`config.mk`:
```
export PLATFORM = asap7
export DESIGN_NAME = fc_readout_flat
export DESIGN_NICKNAME = d
export VERILOG_FILES = /design/src/rtl/fc_readout_if.sv /design/src/rtl/fc_readout.sv /design/src/flat_wrapper.sv
export SDC_FILE = /design/constraint.sdc
export NUM_CORES = 1
export LEC_CHECK = 0
export BUFFER_PORTS_ARGS = -buffer_cell BUFx2_ASAP7_75t_R
export CAP_MARGIN = 10
export CORE_MARGIN = 1
export CORE_UTILIZATION = 41
export CORNER = BC
export DETAILED_ROUTE_END_ITERATION = 7
export HOLD_SLACK_MARGIN = 6.0
export PLACE_DENSITY = 0.62
export SYNTH_ARGS = -nofsm -noshare
export SYNTH_HDL_FRONTEND = slang
export SYNTH_SLANG_ARGS = --single-unit
```
`constraint.sdc`:
```
# times in ps, capacitances in fF
create_clock -name clk -period 497 [get_ports clk]
set_clock_uncertainty 15 [all_clocks]
set_input_delay 74.55 -clock clk [delete_from_list [all_inputs] [get_ports clk]]
set_output_delay 74.55 -clock clk [all_outputs]
set_load 2 [all_outputs]
```
`src/rtl/fc_readout_if.sv`:
```
// Output stream of fc_readout: result word, last-neuron flag and valid/ready handshake.
interface fc_readout_if #(
  parameter int DATA_WIDTH = 16
);
  logic                  out_valid;
  logic                  out_ready;
  logic [DATA_WIDTH-1:0] out_data;
  logic                  out_last;

  modport master (output out_valid, output out_data, output out_last, input out_ready);
  modport slave  (input out_valid, input out_data, input out_last, output out_ready);
endinterface

```
`src/rtl/fc_readout.sv`:
```
// Drains FC accumulators, adds per-neuron bias with saturation, buffers results in a FIFO.
// Optional macro FC_RELU_EN clamps negative saturated results to zero before buffering.
module fc_readout #(
  parameter int DATA_WIDTH  = 16,
  parameter int FRAC        = 5,
  parameter int NUM_NEURONS = 4,
  parameter int ADDR_WIDTH  = 3,
  parameter int FIFO_DEPTH  = 4
) (
  input  logic                  clk,
  input  logic                  rst,
  input  logic                  start,
  output logic                  busy,
  output logic                  done,
  output logic                  pu_own,
  output logic                  pu_read_en,
  output logic [ADDR_WIDTH-1:0] pu_addr,
  input  logic [DATA_WIDTH-1:0] pu_result,
  input  logic                  bias_wr_en,
  input  logic [ADDR_WIDTH-1:0] bias_wr_addr,
  input  logic [DATA_WIDTH-1:0] bias_wr_data,
  fc_readout_if.master          out_if
);

  localparam int PW = (FIFO_DEPTH > 1) ? $clog2(FIFO_DEPTH) : 1;
  localparam int CW = PW + 1;
  localparam logic [ADDR_WIDTH-1:0] LAST_IDX = ADDR_WIDTH'(NUM_NEURONS - 1);

  // Bias shares the accumulator Q format, so FRAC only constrains legal configurations.
  if (NUM_NEURONS > 2**ADDR_WIDTH || FRAC >= DATA_WIDTH) begin : g_bad_cfg
    $error("fc_readout: illegal parameter combination");
  end

  typedef enum logic [1:0] {S_IDLE, S_ISSUE, S_DRAIN} state_t;

  state_t                r_state;
  state_t                w_next;
  logic [ADDR_WIDTH-1:0] r_idx;
  logic [ADDR_WIDTH-1:0] r_addr;
  logic                  r_inflight;
  logic                  r_done;
  logic [DATA_WIDTH-1:0] r_bias [2**ADDR_WIDTH];
  logic [DATA_WIDTH-1:0] r_mem [FIFO_DEPTH];
  logic                  r_mem_last [FIFO_DEPTH];
  logic [PW-1:0]         r_wp;
  logic [PW-1:0]         r_rp;
  logic [CW-1:0]         r_count;

  logic                  w_busy;
  logic                  w_issue;
  logic                  w_valid;
  logic                  w_pop;
  logic                  w_last_pop;
  logic [DATA_WIDTH:0]   w_sum;
  logic [DATA_WIDTH-1:0] w_sat;
  logic [DATA_WIDTH-1:0] w_res;

  always_ff @(posedge clk) begin
    if (rst) r_state <= S_IDLE;
    else     r_state <= w_next;
  end

  always_comb begin
    w_next = r_state;
    case (r_state)
      S_IDLE:  if (start) w_next = S_ISSUE;
      S_ISSUE: if (w_issue && r_idx == LAST_IDX) w_next = S_DRAIN;
      S_DRAIN: if (w_last_pop) w_next = S_IDLE;
      default: w_next = S_IDLE;
    endcase
  end

  // Room check counts the read still in flight so a full FIFO is never overrun.
  always_comb begin
    w_busy  = (r_state != S_IDLE);
    w_issue = (r_state == S_ISSUE) &&
              ((r_count + CW'(r_inflight)) < CW'(FIFO_DEPTH));
  end

  assign w_valid    = (r_count != '0);
  assign w_pop      = w_valid & out_if.out_ready;
  assign w_last_pop = (r_state == S_DRAIN) && w_pop && r_mem_last[r_rp];

  always_ff @(posedge clk) begin
    if (rst) begin
      r_idx      <= '0;
      r_addr     <= '0;
      r_inflight <= 1'b0;
      r_done     <= 1'b0;
    end else begin
      r_inflight <= w_issue;
      r_done     <= w_last_pop;
      if (r_state == S_IDLE && start) begin
        r_idx <= '0;
      end else if (w_issue) begin
        r_idx  <= r_idx + 1'b1;
        r_addr <= r_idx;
      end
    end
  end

  always_ff @(posedge clk) begin
    if (rst) begin
      for (int unsigned i = 0; i < 2**ADDR_WIDTH; i++) r_bias[i] <= '0;
    end else if (bias_wr_en) begin
      r_bias[bias_wr_addr] <= bias_wr_data;
    end
  end

  // r_addr still names the in-flight read while its result is on pu_result.
  always_comb begin
    w_sum = {pu_result[DATA_WIDTH-1], pu_result} +
            {r_bias[r_addr][DATA_WIDTH-1], r_bias[r_addr]};
    if (w_sum[DATA_WIDTH] != w_sum[DATA_WIDTH-1])
      w_sat = w_sum[DATA_WIDTH] ? {1'b1, {(DATA_WIDTH-1){1'b0}}}
                                : {1'b0, {(DATA_WIDTH-1){1'b1}}};
    else
      w_sat = w_sum[DATA_WIDTH-1:0];
`ifdef FC_RELU_EN
    w_res = w_sat[DATA_WIDTH-1] ? '0 : w_sat;
`else
    w_res = w_sat;
`endif
  end

  always_ff @(posedge clk) begin
    if (r_inflight) begin
      r_mem[r_wp]      <= w_res;
      r_mem_last[r_wp] <= (r_addr == LAST_IDX);
    end
  end

  always_ff @(posedge clk) begin
    if (rst) begin
      r_wp    <= '0;
      r_rp    <= '0;
      r_count <= '0;
    end else begin
      if (r_inflight) r_wp <= r_wp + 1'b1;
      if (w_pop)      r_rp <= r_rp + 1'b1;
      case ({r_inflight, w_pop})
        2'b10:   r_count <= r_count + 1'b1;
        2'b01:   r_count <= r_count - 1'b1;
        default: r_count <= r_count;
      endcase
    end
  end

  assign busy       = w_busy;
  assign pu_own     = w_busy;
  assign done       = r_done;
  assign pu_read_en = w_issue;
  assign pu_addr    = w_issue ? r_idx : r_addr;

  assign out_if.out_valid = w_valid;
  assign out_if.out_data  = w_valid ? r_mem[r_rp] : '0;
  assign out_if.out_last  = w_valid & r_mem_last[r_rp];

endmodule

```
`src/flat_wrapper.sv`:
```
// flat-port wrapper written by rule: the top's interface ports become plain ports
module fc_readout_flat 
#(
  parameter int DATA_WIDTH  = 16,
  parameter int FRAC        = 5,
  parameter int NUM_NEURONS = 4,
  parameter int ADDR_WIDTH  = 3,
  parameter int FIFO_DEPTH  = 4
)
  (clk, rst, start, busy, done, pu_own, pu_read_en, pu_addr, pu_result, bias_wr_en, bias_wr_addr, bias_wr_data, out_if_out_valid, out_if_out_data, out_if_out_last, out_if_out_ready);
  fc_readout_if #(.DATA_WIDTH(DATA_WIDTH)) out_if_i ();
  input  logic clk;
  input  logic rst;
  input  logic start;
  output logic busy;
  output logic done;
  output logic pu_own;
  output logic pu_read_en;
  output logic [ADDR_WIDTH-1:0] pu_addr;
  input  logic [DATA_WIDTH-1:0] pu_result;
  input  logic bias_wr_en;
  input  logic [ADDR_WIDTH-1:0] bias_wr_addr;
  input  logic [DATA_WIDTH-1:0] bias_wr_data;
  output wire logic [$bits(out_if_i.out_valid)-1:0] out_if_out_valid;
  output wire logic [$bits(out_if_i.out_data)-1:0] out_if_out_data;
  output wire logic [$bits(out_if_i.out_last)-1:0] out_if_out_last;
  input wire logic [$bits(out_if_i.out_ready)-1:0] out_if_out_ready;
  assign out_if_out_valid = out_if_i.out_valid;
  assign out_if_out_data = out_if_i.out_data;
  assign out_if_out_last = out_if_i.out_last;
  assign out_if_i.out_ready = out_if_out_ready;
  fc_readout #(.DATA_WIDTH(DATA_WIDTH), .FRAC(FRAC), .NUM_NEURONS(NUM_NEURONS), .ADDR_WIDTH(ADDR_WIDTH), .FIFO_DEPTH(FIFO_DEPTH)) u_core (.clk(clk), .rst(rst), .start(start), .busy(busy), .done(done), .pu_own(pu_own), .pu_read_en(pu_read_en), .pu_addr(pu_addr), .pu_result(pu_result), .bias_wr_en(bias_wr_en), .bias_wr_addr(bias_wr_addr), .bias_wr_data(bias_wr_data), .out_if(out_if_i));
endmodule
```
* Yosys cells after proc, flatten, opt, wreduce, memory -nomap -nowiden *
Memory sizes are Yosys's and may differ from the RTL's. A register that Yosys moved wholly into a read port is not among the register bits.
Cells that the tools add are included.

cells by class
  add/subtract/negate cells = 7
  order comparisons = 1
  eq/ne operators = 10
  muxes and demuxes = 25
  bitwise operators = 2
  reductions and logical operators = 12

operators with widths
  cell                                                                    number
  16-bit two-way mux                                                      4
  16-bit by 16-bit adder with 17-bit output                               1
  16-bit OR reduction                                                     1
  2-bit two-way mux                                                       7
  3-bit two-way mux                                                       4
  1-bit two-way mux                                                       8
  3-bit by 1-bit adder with 3-bit output (second input constant)          2
  3-bit by 2-bit equality test with 1-bit output (second input constant)  2
  2-bit case mux with 3 select lines                                      1
  3-bit case mux with 2 select lines                                      1
  1-bit logical AND                                                       5
  2-bit by 1-bit adder with 2-bit output (second input constant)          2
  2-bit by 1-bit equality test with 1-bit output (second input constant)  2
  2-bit equality test (second input constant)                             2
  2-bit by 1-bit != test with 1-bit output (second input constant)        2
  2-bit nonzero test                                                      2
  3-bit by 1-bit adder with 3-bit output                                  1
  3-bit less-than comparator (second input constant)                      1
  3-bit AND reduction                                                     1
  3-bit nonzero test                                                      1
  3-bit by 1-bit subtractor with 3-bit output (second input constant)     1
  1-bit bitwise AND                                                       2
  2-bit zero test                                                         1
  2-bit != test (second input constant)                                   1
  2 further kinds                                                         2

word-level totals
  register bits = 17
  bits in writable memories = 196
  input port bits = 40
  output and inout port bits = 25
  word-level logic and storage cells = 68
  memories = 3

memory list
  name               words  width  read ports  clocked after Yosys merged registers in  write ports  line              RTL
  u_core.r_bias      8      16     1           1                                        8            fc_readout.sv:42  logic [DATA_WIDTH-1:0] r_bias [2**ADDR_WIDTH];
  u_core.r_mem       4      16     1           1                                        1            fc_readout.sv:43  logic [DATA_WIDTH-1:0] r_mem [FIFO_DEPTH];
  u_core.r_mem_last  4      1      1           1                                        1            fc_readout.sv:44  logic r_mem_last [FIFO_DEPTH];

* Depth between registers and ports, before layout *
Gate-level depths: netlist of run 1.

  depth after elaboration = 6
  mapped depth = 20
  gate-level depth less buffers = 17

* Worst setup path after synthesis of run 1 *
OpenSTA, ideal clock, no wires.

  path type = register to register
  from = reg with a tool-made name
  to = mem u_core.r_mem[2][14]
  library setup time = 7.8 ps
  arrival = 462.3 ps
  required time = 474.2 ps
  path slack = 11.9 ps
  stages on the path, launching flop included = 21
  buffers on the path = 3
  clock period less this slack = 485.1 ps
  cell sequence = DFFHQNx1 BUFx6f BUFx12f NAND2x1 OA211x2 OR3x1 AO21x2 AOI22x1 AND4x1 AOI21x1 AND2x2 AO221x1 OA211x2 FAx1 BUFx2 NOR2x1 OR2x2 NOR2x1 AO221x1 AO211x2 AO21x1

RTL lines
  element    line
  to (decl)  fc_readout.sv:43

==> key figures, run 1 <==
Outcome
  • Status: complete, no violations

Setup path
  • Critical-path cell list: BUFx6f -> BUFx12f -> NAND2x1 -> OA211x2 -> OR3x1 -> AND3x1 -> AO21x1 -> OA211x2 -> OAI21x1 -> AND2x2 -> AO221x1 -> OA211x2 -> FAx1 -> BUFx8 -> OR2x6 -> AND4x1 -> AND3x1 -> AO211x2 -> AO21x1
  • Required time worst endpoint: about 550 ps
  • Worst Setup Path Type: reg2reg
  • Crit path DAT: 532 ps
  • Biggest fanout along the worst timing path: 28
  • Critical Path Start Type: register
  • Depth of the worst register-to-register path: 19
  • Cell mode on critical path: OA211x2
  • Slowest cell delay on critical path: around 44 ps
  • R2R setup slack: approximately 13 ps
  • Sort of element at the end of the critical path: register
  • Worst r2r dst: u_core.r_mem[0][12]
  • Slowest stage cell, crit path: DFFHQNx2

Synth
  • Mean cell area of the mapped netlist: approximately 0.12 um2
  • Async set or reset register ratio after synthesis: 0%
  • Number of different library cells in the post-synthesis netlist: 39
  • Summed instance area of the synthesized netlist: 176 um2
  • Post-Synthesis Cells: 1469
  • Seq/Total Area, Yosys: between 30 and 40%
  • Top_reg_cell synth: DFFHQNx1
  • FF+latch count, synth: 218
  • Total number of yosys warnings: 1
  • Nets in the synthesized netlist: 1511

Job
  • Max Cap Viol: 0

Timing
  • Setup repair after global routing missed its margin: false
  • Final count of hold timing violations: 0
  • Total Neg Setup Slack: 0 ps
  • Max Clk Rate: between 2000 and 2500 MHz
  • Final slew viol count: 0
  • Shortest clock period the worst path allows after layout: 484 ps
  • Number of setup violations in the final report: 0
  • Slew of the pin with the lowest slew margin: ~220 ps
  • Worst slew margin: 30.1%
  • Share of the cycle needed by the critical path after routing: 97.3%

Hold path
  • Worst Hold Endpoint: u_core.r_bias[3][15]
  • Kind of path behind the tightest hold check: in2reg
  • Hold path depth: 4
  • Hold path startpoint: rst

Die
  • Number of top-level design ports: 65
  • Core Region: between 400 and 500 um2
  • Horizontal die dimension: about 23 um
  • Floorplan row count: 76
  • Starting density of the core: 41.5%
  • Area of the die: ~520 um2
  • Y dimension of the die: between 20 and 25 um

Final layout
  • Sequential Area: roughly 64 um2
  • Number of nets in the final layout: 1561
  • Most frequent cells in the layout: DFFHQNx1 (216), INVx1 (196), AO21x1 (152), NAND2x1 (134), OR3x1 (128)
  • Post-route non-filler standard cell count: roughly 1700
  • Share of the core filled with cells: ~45%
  • Most frequent standard cell in the layout excluding fill and tap cells: DFFHQNx1
  • Area taken by multi-input logic gates: approximately 96 um2
  • Count of antenna diodes in the layout: 0
  • Fraction of final layout cells sized beyond drive strength 1: just over 30%
  • Synthesis-to-layout area growth: 8.16%
  • Filler cells: between 2000 and 2500

Detailed routing
  • Vias per inst: between 7 and 8
  • Final routed wirelength across all metal layers: 3770 um
  • DRT M2 WL: approximately 1600 um
  • Count of TritonRoute iterations in the first routing pass: 4
  • Wire length per cell after detailed routing: 2.23 um
  • Count of nets left with antenna violations after detail routing: 0
  • Post-route DRC: 0
  • Initial drt markers: 250
  • Sum of M3 wire segment lengths after detailed routing: 1830 um
  • Overall via count from detail_route: ~12000
  • Total M4 wirelength after detailed routing: 230 um

Power
  • Reported leakage power: between 100 and 150 nW
  • Combinational Power Share: ~28%
  • Power Internal: 1.44 mW
  • Max rail drop VDD: ~3600 uV
  • Power density normalized to cell area: approximately 11000 nW/um2
  • Relative contribution of the clock network to total power: between 20 and 30%
  • Part of the total power dissipated in sequential elements: a little over two fifths
  • Net switching component of the power: 0.584 mW
  • Switching power share of the total: roughly 29%

Global route
  • Pin count of the biggest net entering global routing: 131
  • Global route total overflow: 0
  • Aggregate global-route resource usage: 8.72%
  • Vias in the first global route: around 11000
  • Global-route wire length before repair: 5810 um

Clock network
  • Maximum root-to-sink buffer count: 3
  • Total clock buffers created by CTS: 27
  • Clock sink count: roughly 220
  • CTS HTree Levels: 1
  • Root Driver: BUFx4
  • Worst-skew pair later-pin latency: ~75 ps
  • Clock-pin slew on the worst setup and hold paths: 13 ps
  • TritonCTS clock tree: done

Placed design
  • Placer Congestion: roughly 0.56
  • Count of buffers from port buffering: 64
  • Number of cells after detailed placement: 1617
  • Final HPWL from detailed placement: 2570 um
==> cell families (layout without fill, tap and decap cells) <==
family / count (synthesis) / count (layout) / share of synthesized area (%)
AOI/OAI and AO/OA: 462 / 462 / 28.5
xor gates and xnor gates: 16 / 16 / 1.46
adders and majority gates: 10 / 10 / 0.830
buffers and inverters: 296 / 364 / 9.30
DFF: 218 / 218 / 36.2
and+or+nand+nor: 467 / 467 / 23.7
==> power by group through the flow <==
stage | Clock (mW) | Combinational [mW] | Sequential (mW)
floorplan | 0 | 0.482 | 0.872
global placement | 0 | 0.554 | 0.881
detailed placement | 0 | 0.558 | 0.881
CTS | 0.595 | 0.561 | 0.861
global route | 0.616 | 0.600 | 0.864
finish | 0.589 | 0.574 | 0.860
==> state kept, by name (all words and copies together) (netlist names), named ones only <==
signal and cells:
u_core.r_bias 128, u_core.r_mem 64, u_core.r_mem_last 4, u_core.r_addr 3
u_core.r_count 3, u_core.r_idx 3, u_core.r_rp 2, u_core.r_state 2
u_core.r_wp 2, u_core.done 1, u_core.r_inflight 1
==> per-stage QoR <==
stage	worst slack, ps	hold WS, ps	instance area, um2	power [mW]
after floorplan	11.9	20.2	176	1.35
after global placement	12.2	21.3	180	1.44
after detailed placement	4.95	21.7	180	1.44
after CTS	4.69	6.79	188	2.02
after global routing	0.494	9.91	190	2.08
final	13.3	14.6	190	2.02
==> worst max path at each step <==
stage	from	endpoint	slack [ps]
after floorplan	register	u_core.r_mem[2][14]	12
after global placement	register	u_core.r_mem[2][14]	12
after detailed placement	register	u_core.r_mem[2][14]	5
after CTS	register	u_core.r_mem[1][14]	5
after global routing	register	u_core.r_mem[2][12]	0.5
final	register	u_core.r_mem[0][12]	13
==> cell usage after synthesis, types with 2 or more instances <==
cell	number	area share, %
BUFx2	88	3.7
OR2x2	17	0.85
AOI211x1	2	0.20
BUFx3	5	0.25
AO21x2	3	0.17
XNOR2x2	12	1.1
BUFx6f	3	0.25
AND3x1	42	2.1
AND4x1	14	0.81
OR3x1	128	6.4
INVx1	197	4.9
NAND2x1	135	6.7
OA22x2	2	0.17
DFFHQNx1	218	36
OA211x2	83	5.5
MAJx2	8	0.60
AO211x2	10	1.3
OAI21x1	71	4.7
AOI21x1	24	1.6
AO21x1	152	7.6
AO33x2	5	0.41
AND2x2	65	3.2
OA21x2	94	5.5
NOR2x1	56	2.8
NAND3x1	6	0.55
AOI22x1	4	0.33
FAx1	2	0.23
XOR2x2	4	0.37
AO221x1	9	0.75
==> critical path: cells and delay by family (launching register included) <==
kind / cells / cell delay, ps
and+or+nand+nor: 7 / 142
buffers and inverters: 3 / 60
DFF: 1 / 44
AOI/OAI and AO/OA: 8 / 168
adders and majority gates: 1 / 32
==> layout make-up <==
| class | instances | share of cell area (%) |
|---|---|---|
| repair buffers | 119 | 5.46 |
| clock inverters | 2 | 0.0767 |
| clock buffers | 45 | 3.58 |
| inverters | 198 | 4.57 |
| well taps | 152 | 2.33 |
| flip-flops and latches | 218 | 33.5 |
| multi-input cells | 955 | 50.5 |
==> routing by layer <==
metal	up-vias	global-route usage, %	share of wire [%]
M3	470	17.7	49
M1	5045	-	-
M4	77	1.59	6.1
M5	0	1.87	3.1
M2	6830	21.2	42
M7	-	0	0
M6	0	0	0
==> repair_timing <==
item	CTS	global route
hold endpoints to repair	88	14
gates resized for setup	0	8
setup endpoints to repair	0	34
setup buffers	0	7
hold buffers	14	3
No activity file was read; power rests on OpenSTA's default activity.
==> run 2, diff against run 1 <==
--- a/config.mk
+++ b/config.mk
@@ -12,7 +12,8 @@
 export CORNER = BC
 export DETAILED_ROUTE_END_ITERATION = 7
 export HOLD_SLACK_MARGIN = 6.0
-export PLACE_DENSITY = 0.62
+export PLACE_DENSITY = 0.61
+export SLEW_MARGIN = 20
 export SYNTH_ARGS = -nofsm -noshare
 export SYNTH_HDL_FRONTEND = slang
 export SYNTH_SLANG_ARGS = --single-unit
==> constraint.sdc (replaced) <==
# times in ps, capacitances in fF
create_clock -name clk -period 470 [get_ports clk]
set_clock_uncertainty 15 [all_clocks]
set_input_delay 70.5 -clock clk [delete_from_list [all_inputs] [get_ports clk]]
set_output_delay 70.5 -clock clk [all_outputs]
set_load 2 [all_outputs]
==> key figures, run 2 (synthesized netlist as in run 1, its figures left out) <==
Outcome
  • Status: complete, no violations

Hold path
  • Kind of path behind the tightest hold check: in2reg

Setup path
  • Critical-path cell list: BUFx6f -> NAND2x1 -> OA211x2 -> OR3x1 -> AO21x2 -> AOI22x1 -> AND4x1 -> AOI21x1 -> AND2x2 -> AO221x1 -> OA211x2 -> FAx1 -> BUFx3 -> OR2x6 -> AND4x1 -> AO221x1 -> AO211x2 -> AO21x1
  • Worst Setup Path Type: reg2reg
  • Critical Path Start Type: register
  • Slowest cell delay on critical path: 52 ps (+8 ps)
  • Family of cells with the greatest summed delay on the critical path: compound AO/OA/AOI/OAI gates
  • Sort of element at the end of the critical path: register
  • Crit path DAT: 517 ps (-15 ps)
  • Required time worst endpoint: 523 ps (-22 ps)
  • Bufs and invs on worst path: 2 (-1)
  • Biggest fanout along the worst timing path: 19 (-32%)
  • Slowest stage cell, crit path: DFFHQNx2

Detailed routing
  • Count of TritonRoute iterations in the first routing pass: 4 (unchanged)
  • Overall via count from detail_route: 12600 (+1.4%)
  • Sum of M3 wire segment lengths after detailed routing: 1850 um (+1.2%)
  • Post-route DRC: 0 (unchanged)
  • DRT M2 WL: 1580 um (-0.25%)
  • Wire length per cell after detailed routing: 2.17 um (-2.5%)
  • Vias per inst: 7.24 (-1.6%)
  • Final routed wirelength across all metal layers: 3780 um (+0.40%)
  • Total M4 wirelength after detailed routing: 228 um (-0.87%)
  • Count of nets left with antenna violations after detail routing: 0 (unchanged)
  • Initial drt markers: 219 (-12%)

Final layout
  • Most frequent standard cell in the layout excluding fill and tap cells: DFFHQNx1
  • Area taken by multi-input logic gates: 95.9 um2 (about the same)
  • Fraction of final layout cells sized beyond drive strength 1: 33.4% (+2.3 points)
  • Number of nets in the final layout: 1615 (+3.5%)
  • Most frequent cells in the layout: DFFHQNx1 (216), INVx1 (194), AO21x1 (152), NAND2x1 (134), OR3x1 (128)
  • Most flop-heavy register: u_core.r_bias
  • Final instance area: 194 um2 (+2.1%)
  • Biggest regs: u_core.r_bias (128), u_core.r_mem (64), u_core.r_mem_last (4)
  • Max FFs per register: 128 (unchanged)
  • Count of antenna diodes in the layout: 0 (unchanged)
  • Sequential Area: 63.6 um2 (unchanged)
  • Filler cells: 2225 (+1.7%)
  • Synthesis-to-layout area growth: 10.4%

Timing
  • Final count of hold timing violations: 0 (unchanged)
  • Worst hold slack: 15.3 ps (+0.691 ps)
  • Shortest clock period the worst path allows after layout: 463 ps (-20.4 ps)
  • Max Clk Rate: 2160 MHz (+4.4%)
  • Number of setup violations in the final report: 0 (unchanged)
  • Share of the cycle needed by the critical path after routing: 98.6% (+1.3 points)
  • Final slew viol count: 0 (unchanged)
  • Worst slew margin: 34.4% (+4.4 points)
  • Slew of the pin with the lowest slew margin: 210 ps (-13.9 ps)
  • Setup repair after global routing missed its margin: true
  • Total Neg Setup Slack: 0 ps (unchanged)

Clock network
  • Clock-pin slew on the worst setup and hold paths: 12 ps (about the same)
  • TritonCTS clock tree: done
  • Root Driver: BUFx4
  • Maximum root-to-sink buffer count: 3 (unchanged)
  • Worst-skew pair later-pin latency: 74 ps (about the same)
  • Total clock buffers created by CTS: 27 (unchanged)
  • Clock sink count: 218 (unchanged)
  • CTS HTree Levels: 1 (unchanged)

Global route
  • Pin count of the biggest net entering global routing: 105 (-20%)
  • Global-route wire length before repair: 5870 um (+1.0%)
  • Global route total overflow: 0 (unchanged)
  • Aggregate global-route resource usage: 8.78% (+0.065 points)
  • Vias in the first global route: 11400 (+2.9%)

Power
  • Power density normalized to cell area: 11000 nW/um2 (+3.5%)
  • Post-layout total power: 2.14 mW (+5.7%)
  • Max rail drop VDD: 3020 uV (-16%)
  • Reported leakage power: 134 nW (+3.1%)

Placed design
  • Count of buffers from port buffering: 64 (unchanged)
  • Post-detailed-placement cell area: 186 um2 (+2.8%)
  • Placer Congestion: 0.559 (+0.16%)
  • Final HPWL from detailed placement: 2630 um (+2.4%)

Die
  • Core Region: 423 um2 (unchanged)
  • Horizontal die dimension: 22.7 um (unchanged)
  • Area of the die: 515 um2 (unchanged)
  • Y dimension of the die: 22.7 um (unchanged)
  • Number of top-level design ports: 65 (unchanged)
  • Floorplan row count: 76 (unchanged)
  • Starting density of the core: 41.5% (unchanged)

Job
  • Max Cap Viol: 0 (unchanged)
run 2: layout make-up:
type                       count  area share (%)
tap                          152            2.28
multi-input combinational    955            49.4
sequential                   218            32.8
clock inverter                 1          0.0376
clock buffer                  43            3.39
timing repair buffer         173            7.59
inverter                     198            4.49
run 2: final timing paths:
| kind | start | to | slack, ps | depth (start not counted) |
|---|---|---|---|---|
| hold reg to reg | u_core.r_mem[3][15] | u_core.r_mem[3][15] | 22 | 1 |
| hold / removal | bias_wr_data[10] | u_core.r_bias[7][10] | 15 | 3 |
| setup / recovery | register | u_core.r_mem[1][14] | 7 | 18 |
| setup reg to reg | register | u_core.r_mem[1][14] | 7 | 18 |
run 2: worst register-to-register path, delay by kind of cell, from the launching register on:
| kind | cells | stage delay [ps] |
|---|---|---|
| buffers and inverters | 2 | 43 |
| flip-flops | 1 | 52 |
| adder cells (fa/ha/maj) | 1 | 40 |
| AO/OA/AOI/OAI | 9 | 187 |
| AND/OR/NAND/NOR | 6 | 122 |
run 2: timing repair:
| item | in CTS | in global routing |
|---|---|---|
| hold buffers | 17 | 0 |
| endpoints found under the hold margin | 128 | 0 |
| pin swaps | 1 | 1 |
| endpoints found under the setup margin | 33 | 24 |
| gates resized for setup | 0 | 6 |
| setup buffers | 2 | 3 |
run 2: through the flow:
step / instances / setup WS (ps) / utilization (%)
after floorplan: 1469 / -11.2 / -
after global placement: 1674 / -13.8 / 43.8
after detailed placement: 1674 / -22.4 / 43.8
after CTS: 1737 / 3.33 / 45.7
after global routing: 1740 / -8.67 / 45.8
final: 1740 / 6.72 / 45.8
run 2: report_power, final:
| group | internal, mW | switching [mW] | leakage, nW |
|---|---|---|---|
| sequential | 0.843 | 0.0651 | 35.4 |
| clock | 0.350 | 0.256 | 5.63 |
| combinational | 0.331 | 0.293 | 92.8 |
run 2: layer usage:
metal / track usage, % / part of all wire [%] / vias to the layer above
M4: 1.51 / 6.0 / 85
M3: 18.1 / 49 / 463
M1: - / - / 5150
M7: 0 / 0 / -
M2: 21.0 / 42 / 6898
M5: 2.00 / 3.0 / 0
M6: 0 / 0 / 0
